`src/rtl/eep_ctrl.sv`:
```
// EEPROM access controller: single-cycle reads, and writes followed by a
// fixed-length charge-pump phase. Every output comes straight from a flop.
module eep_ctrl #(
  parameter int CHRG_CYCLES = 1500000
) (
  input  logic        clk,
  input  logic        rst,
  input  logic        req_rd,
  input  logic        req_wrt,
  input  logic [1:0]  req_addr,
  input  logic [13:0] req_data,
  output logic        busy,
  output logic        done,
  output logic [13:0] rd_val,
  output logic [1:0]  eep_addr,
  output logic [13:0] wrt_data,
  input  logic [13:0] rd_data,
  output logic        eep_cs_n,
  output logic        eep_r_w_n,
  output logic        chrg_pmp_en
);

  typedef enum logic [1:0] {IDLE, RD, WR, CHRG} state_t;

  localparam logic [20:0] CNT_INIT = 21'(CHRG_CYCLES - 1);

  state_t      state, nxt_state;
  logic [20:0] cnt, nxt_cnt;
  logic        nxt_busy, nxt_done, nxt_cs_n, nxt_r_w_n, nxt_chrg;
  logic [13:0] nxt_rd_val, nxt_wrt_data;
  logic [1:0]  nxt_eep_addr;

  always_ff @(posedge clk or posedge rst) begin
    if (rst) begin
      state       <= IDLE;
      cnt         <= '0;
      busy        <= 1'b0;
      done        <= 1'b0;
      rd_val      <= '0;
      eep_addr    <= '0;
      wrt_data    <= '0;
      eep_cs_n    <= 1'b1;
      eep_r_w_n   <= 1'b1;
      chrg_pmp_en <= 1'b0;
    end else begin
      state       <= nxt_state;
      cnt         <= nxt_cnt;
      busy        <= nxt_busy;
      done        <= nxt_done;
      rd_val      <= nxt_rd_val;
      eep_addr    <= nxt_eep_addr;
      wrt_data    <= nxt_wrt_data;
      eep_cs_n    <= nxt_cs_n;
      eep_r_w_n   <= nxt_r_w_n;
      chrg_pmp_en <= nxt_chrg;
    end
  end

  // Outputs are registered, so this block computes their value for the next
  // state rather than decoding the current one.
  always_comb begin
    nxt_state    = state;
    nxt_cnt      = cnt;
    nxt_busy     = busy;
    nxt_done     = 1'b0;
    nxt_rd_val   = rd_val;
    nxt_eep_addr = eep_addr;
    nxt_wrt_data = wrt_data;
    nxt_cs_n     = 1'b1;
    nxt_r_w_n    = 1'b1;
    nxt_chrg     = chrg_pmp_en;
    case (state)
      IDLE: begin
        if (req_rd) begin
          nxt_state    = RD;
          nxt_busy     = 1'b1;
          nxt_cs_n     = 1'b0;
          nxt_eep_addr = req_addr;
        end else if (req_wrt) begin
          nxt_state    = WR;
          nxt_busy     = 1'b1;
          nxt_cs_n     = 1'b0;
          nxt_r_w_n    = 1'b0;
          nxt_chrg     = 1'b1;
          nxt_eep_addr = req_addr;
          nxt_wrt_data = req_data;
        end
      end
      RD: begin
        nxt_state  = IDLE;
        nxt_busy   = 1'b0;
        nxt_done   = 1'b1;
        nxt_rd_val = rd_data;
      end
      WR: begin
        nxt_state = CHRG;
        nxt_cnt   = CNT_INIT;
      end
      CHRG: begin
        // Pump stays on for CNT_INIT+1 cycles here, plus the WR cycle.
        if (cnt == '0) begin
          nxt_state = IDLE;
          nxt_busy  = 1'b0;
          nxt_done  = 1'b1;
          nxt_chrg  = 1'b0;
        end else begin
          nxt_cnt = cnt - 21'd1;
        end
      end
      default: nxt_state = IDLE;
    endcase
  end

endmodule

```
`config.mk`:
```
export PLATFORM = ihp-sg13g2
export DESIGN_NAME = eep_ctrl
export DESIGN_NICKNAME = d
export VERILOG_FILES = /design/src/rtl/eep_ctrl.sv
export SDC_FILE = /design/constraint.sdc
export NUM_CORES = 1
export LEC_CHECK = 0
export BUFFER_PORTS_ARGS = -buffer_cell sg13g2_buf_2
export CAP_MARGIN = 20
export CORE_ASPECT_RATIO = 0.7
export CORE_MARGIN = 30
export CORE_UTILIZATION = 58
export DETAILED_ROUTE_END_ITERATION = 7
export PLACE_DENSITY = 0.95
export SLEW_MARGIN = 40
export SYNTH_ARGS = -nofsm -noshare
export SYNTH_HDL_FRONTEND = slang
export SYNTH_SLANG_ARGS = --single-unit
```
`constraint.sdc`:
```
create_clock -name clk -period 3.6 [get_ports clk]
set_clock_uncertainty 0.1 [all_clocks]
set_input_delay 0.18 -clock clk [delete_from_list [all_inputs] [get_ports clk]]
set_output_delay 0.18 -clock clk [all_outputs]
set_load 0.02 [all_outputs]
```
==> impl_metrics.py <==
metrics = {
    "global_routing": {
        "grt_max_degree": 17,
        "grt_pass1_wl_mm": 19.2,
        "grt_pass1_vias": 2517,
        "antenna_found_initial": 0,
        "grt_overflow": 0,
        "track_usage_pct": 7.55,
    },
    "floorplanning": {
        "dieArea_mm2": 0.0234,
        "coreArea_mm2": 0.00831,
        "num_rows": 20,
        "die_h_um": 137,
        "start_util_pct": 59.7,
        "die_w_um": 171,
        "io_pins": 69,
        "n_tap_cell": 0,
    },
    "setup_path": {
        "r2r_start": "cnt[1]$_DFFE_PP0P_",
        "cp-end-kind": "flip-flop",
        "cp-start-kind": "flip-flop",
        "crit_type": "flip-flop to flip-flop",
        "rr_worst_depth": 7,
        "r2r_slack_ps": 1760,
        "crit_fanout": 8,
        "reg2reg_to": "cnt[0]$_DFFE_PP0P_",
        "required_ps": 3690,
        "arrival_ps": 1940,
    },
    "logic_synthesis": {
        "synthMostInstantiatedCell": "dfrbpq_1",
        "syn-cell-area_mm2": 0.00496,
        "netlist_top_cells_area": "dfrbpq_1 57%, mux2_1 13%, nor2_1 3.8%",
        "yosysTopAreaCellShare_pct": 57.3,
        "synth-compound-area-share_pct": 7.02,
        "syn_inst": 253,
        "yosys.area.top_type": "dfrbpq_1",
        "synth_cell_types": 30,
        "ys.flop_type": "dfrbpq_1",
        "ys_seq_area_share_pct": 57.3,
        "synthXorXnorAreaFrac_pct": 0,
        "syn-num-nets": 287,
        "synthTopCellsByCount": "58 x dfrbpq_1, 35 x mux2_1, 26 x nor2_1",
        "muxShareOfSynthArea_pct": 12.8,
        "synth_comb_area_leader": "simple AND/OR/NAND/NOR gates",
        "avgSynthCellArea_um2": 19.6,
        "yosys.area_share.simple_pct": 18.7,
        "synth_warnings": 1,
        "ys_ff_latch": 58,
    },
    "clock_network": {
        "cts-buffers-inserted": 17,
        "clkSinkCount": 58,
        "post-cts-setup-buffer-count": 0,
        "clk_path_buf_depth": 2,
        "htreeDepth": 4,
        "hold_buffers": 31,
        "clk_latency_ps": 330,
        "clk_transition_reported_paths_ps": 30,
        "root_buffer": "buf_4",
        "cts_resized": 0,
        "cts_tree": "built",
    },
    "sta": {
        "maxSlewHeadroom_pct": 83.9,
        "setup_viol": 0,
        "finalSetupTns_ps": 0,
        "timing.fmax_mhz": 542,
        "post-route-min-period_ps": 1840,
        "slew_violations": 0,
        "worst_pin_slew_ps": 404,
        "hold_violations": 0,
        "drv_fanout": 1,
        "holdWs_ps": 9.76,
        "period_share_pct": 51.2,
        "rsz0062_at_grt": "no",
    },
    "min_path": {
        "worstHoldPathCells": 4,
        "min_to": "state[1]$_DFFE_PP0P_",
        "hold_path.class": "primary input to flip-flop",
        "hp-start": "req_wrt",
    },
    "place": {
        "place_congestion": 0.546,
        "numPortBuffers": 68,
        "dpl.hpwl_mm": 8.46,
    },
    "power": {
        "peakVddDrop_uv": 6980,
        "p_per_area_mw_per_mm2": 419,
        "power_mw": 2.75,
        "p_leak_nw": 172,
    },
    "layout": {
        "register_area_mm2": 0.00284,
        "nets": 417,
        "areaGrowthSynthToFinish_pct": 32.2,
        "multi_input_comb_area_mm2": 0.00191,
        "fin_util_pct": 79.0,
        "diodes": 0,
        "drive_above_1_share_pct": 23.5,
        "nFillCells": 287,
    },
    "routing": {
        "routed_wirelength_mm": 13.1,
        "detail_route.wl_per_cell_um": 34.0,
        "routed_via_density": 6.62,
        "first_pass_iters": 4,
        "detail-route-antenna-nets": 0,
        "drt-initial-drc-count": 257,
        "num_vias": 2563,
        "drcViolationCount": 0,
    },
    "status": {
        "violations": "fanout limit",
        "outcome": "finished, violations left",
    },
    "run": {
        "drv_cap": 0,
    },
}
==> cell families after synthesis <==
kind of cell / Yosys count
AO/OA/AOI/OAI: 35
buffers and inverters: 28
flip-flops: 58
multiplexers: 35
AND/OR/NAND/NOR: 97
==> critical path, stage by stage (launching register included) <==
cell and delay [ps]:
dfrbpq_1 250, or4_1 330, nor2_2 140, buf_1 190
nand4_1 250, buf_1 210, and4_1 140, a21oi_1 90
==> how the worst max path moves through the flow <==
stage	start	to	slack, ps	depth (start not counted)
2_1_floorplan	rst	busy$_DFFE_PP0P_	2100	1
3_3_place_gp	cnt[1]$_DFFE_PP0P_	cnt[0]$_DFFE_PP0P_	2050	7
3_5_place_dp	cnt[1]$_DFFE_PP0P_	cnt[0]$_DFFE_PP0P_	1960	7
4_1_cts	cnt[1]$_DFFE_PP0P_	cnt[0]$_DFFE_PP0P_	1890	7
5_1_grt	cnt[1]$_DFFE_PP0P_	cnt[0]$_DFFE_PP0P_	1680	7
6_report	cnt[1]$_DFFE_PP0P_	cnt[0]$_DFFE_PP0P_	1760	7
==> through the flow <==
step | std cells | cell area (um^2) | worst slack, ps
global placement | 333 | 5630 | 2050
CTS | 387 | 6560 | 1890
floorplan | 253 | 4960 | 2100
global route | 387 | 6560 | 1680
detailed placement | 333 | 5630 | 1960
finish | 387 | 6560 | 1760
==> flip-flops by register name (all words and copies together) (netlist names) <==
signal       flops
rd_val          14
wrt_data        14
busy             1
state            2
eep_cs_n         1
eep_r_w_n        1
done             1
eep_addr         2
cnt             21
chrg_pmp_en      1
==> power by group <==
group / total, mW / internal [mW] / switching [mW]
registers: 1.42 / 1.26 / 0.159
logic: 0.794 / 0.354 / 0.440
clock network: 0.536 / 0.339 / 0.197
total: 2.75 / 1.95 / 0.796
==> metal layers <==
layer   vias up  wire (um)  global-route usage, %
Metal3      167       4910                   9.97
Metal1     1205          -                      -
Metal5        -         25                      0
Metal4        6       1320                  0.837
Metal2     1185       6880                   20.5
==> area by class of cell <==
type | instances | share of cell area [%]
sequential | 58 | 43.3
timing repair buffer | 122 | 19.7
multi-input combinational | 167 | 29.1
inverter | 17 | 1.41
clock inverter | 6 | 0.498
clock buffer | 17 | 5.97
==> layout by cell type (no fill, tap or decap) <==
cell,count
buf_2,68
dfrbpq_1,58
mux2_1,35
dlygate4sd3_1,31
nor2_1,26
inv_1,23
buf_1,23
buf_8,16
o21ai_1,15
nand2_1,12
nand3_1,12
a21oi_1,9
nand4_1,8
nor3_1,7
a22oi_1,6
and2_1,5
and4_1,4
a21o_1,4
nor2b_1,3
nand2b_1,3
or4_1,3
nor4_1,3
and3_1,3
nor4_2,2
nand3b_1,2
nor3_2,1
nor2_2,1
a21oi_2,1
and4_2,1
or2_1,1
buf_4,1
Note: power is estimated with default switching activity, not from simulation.
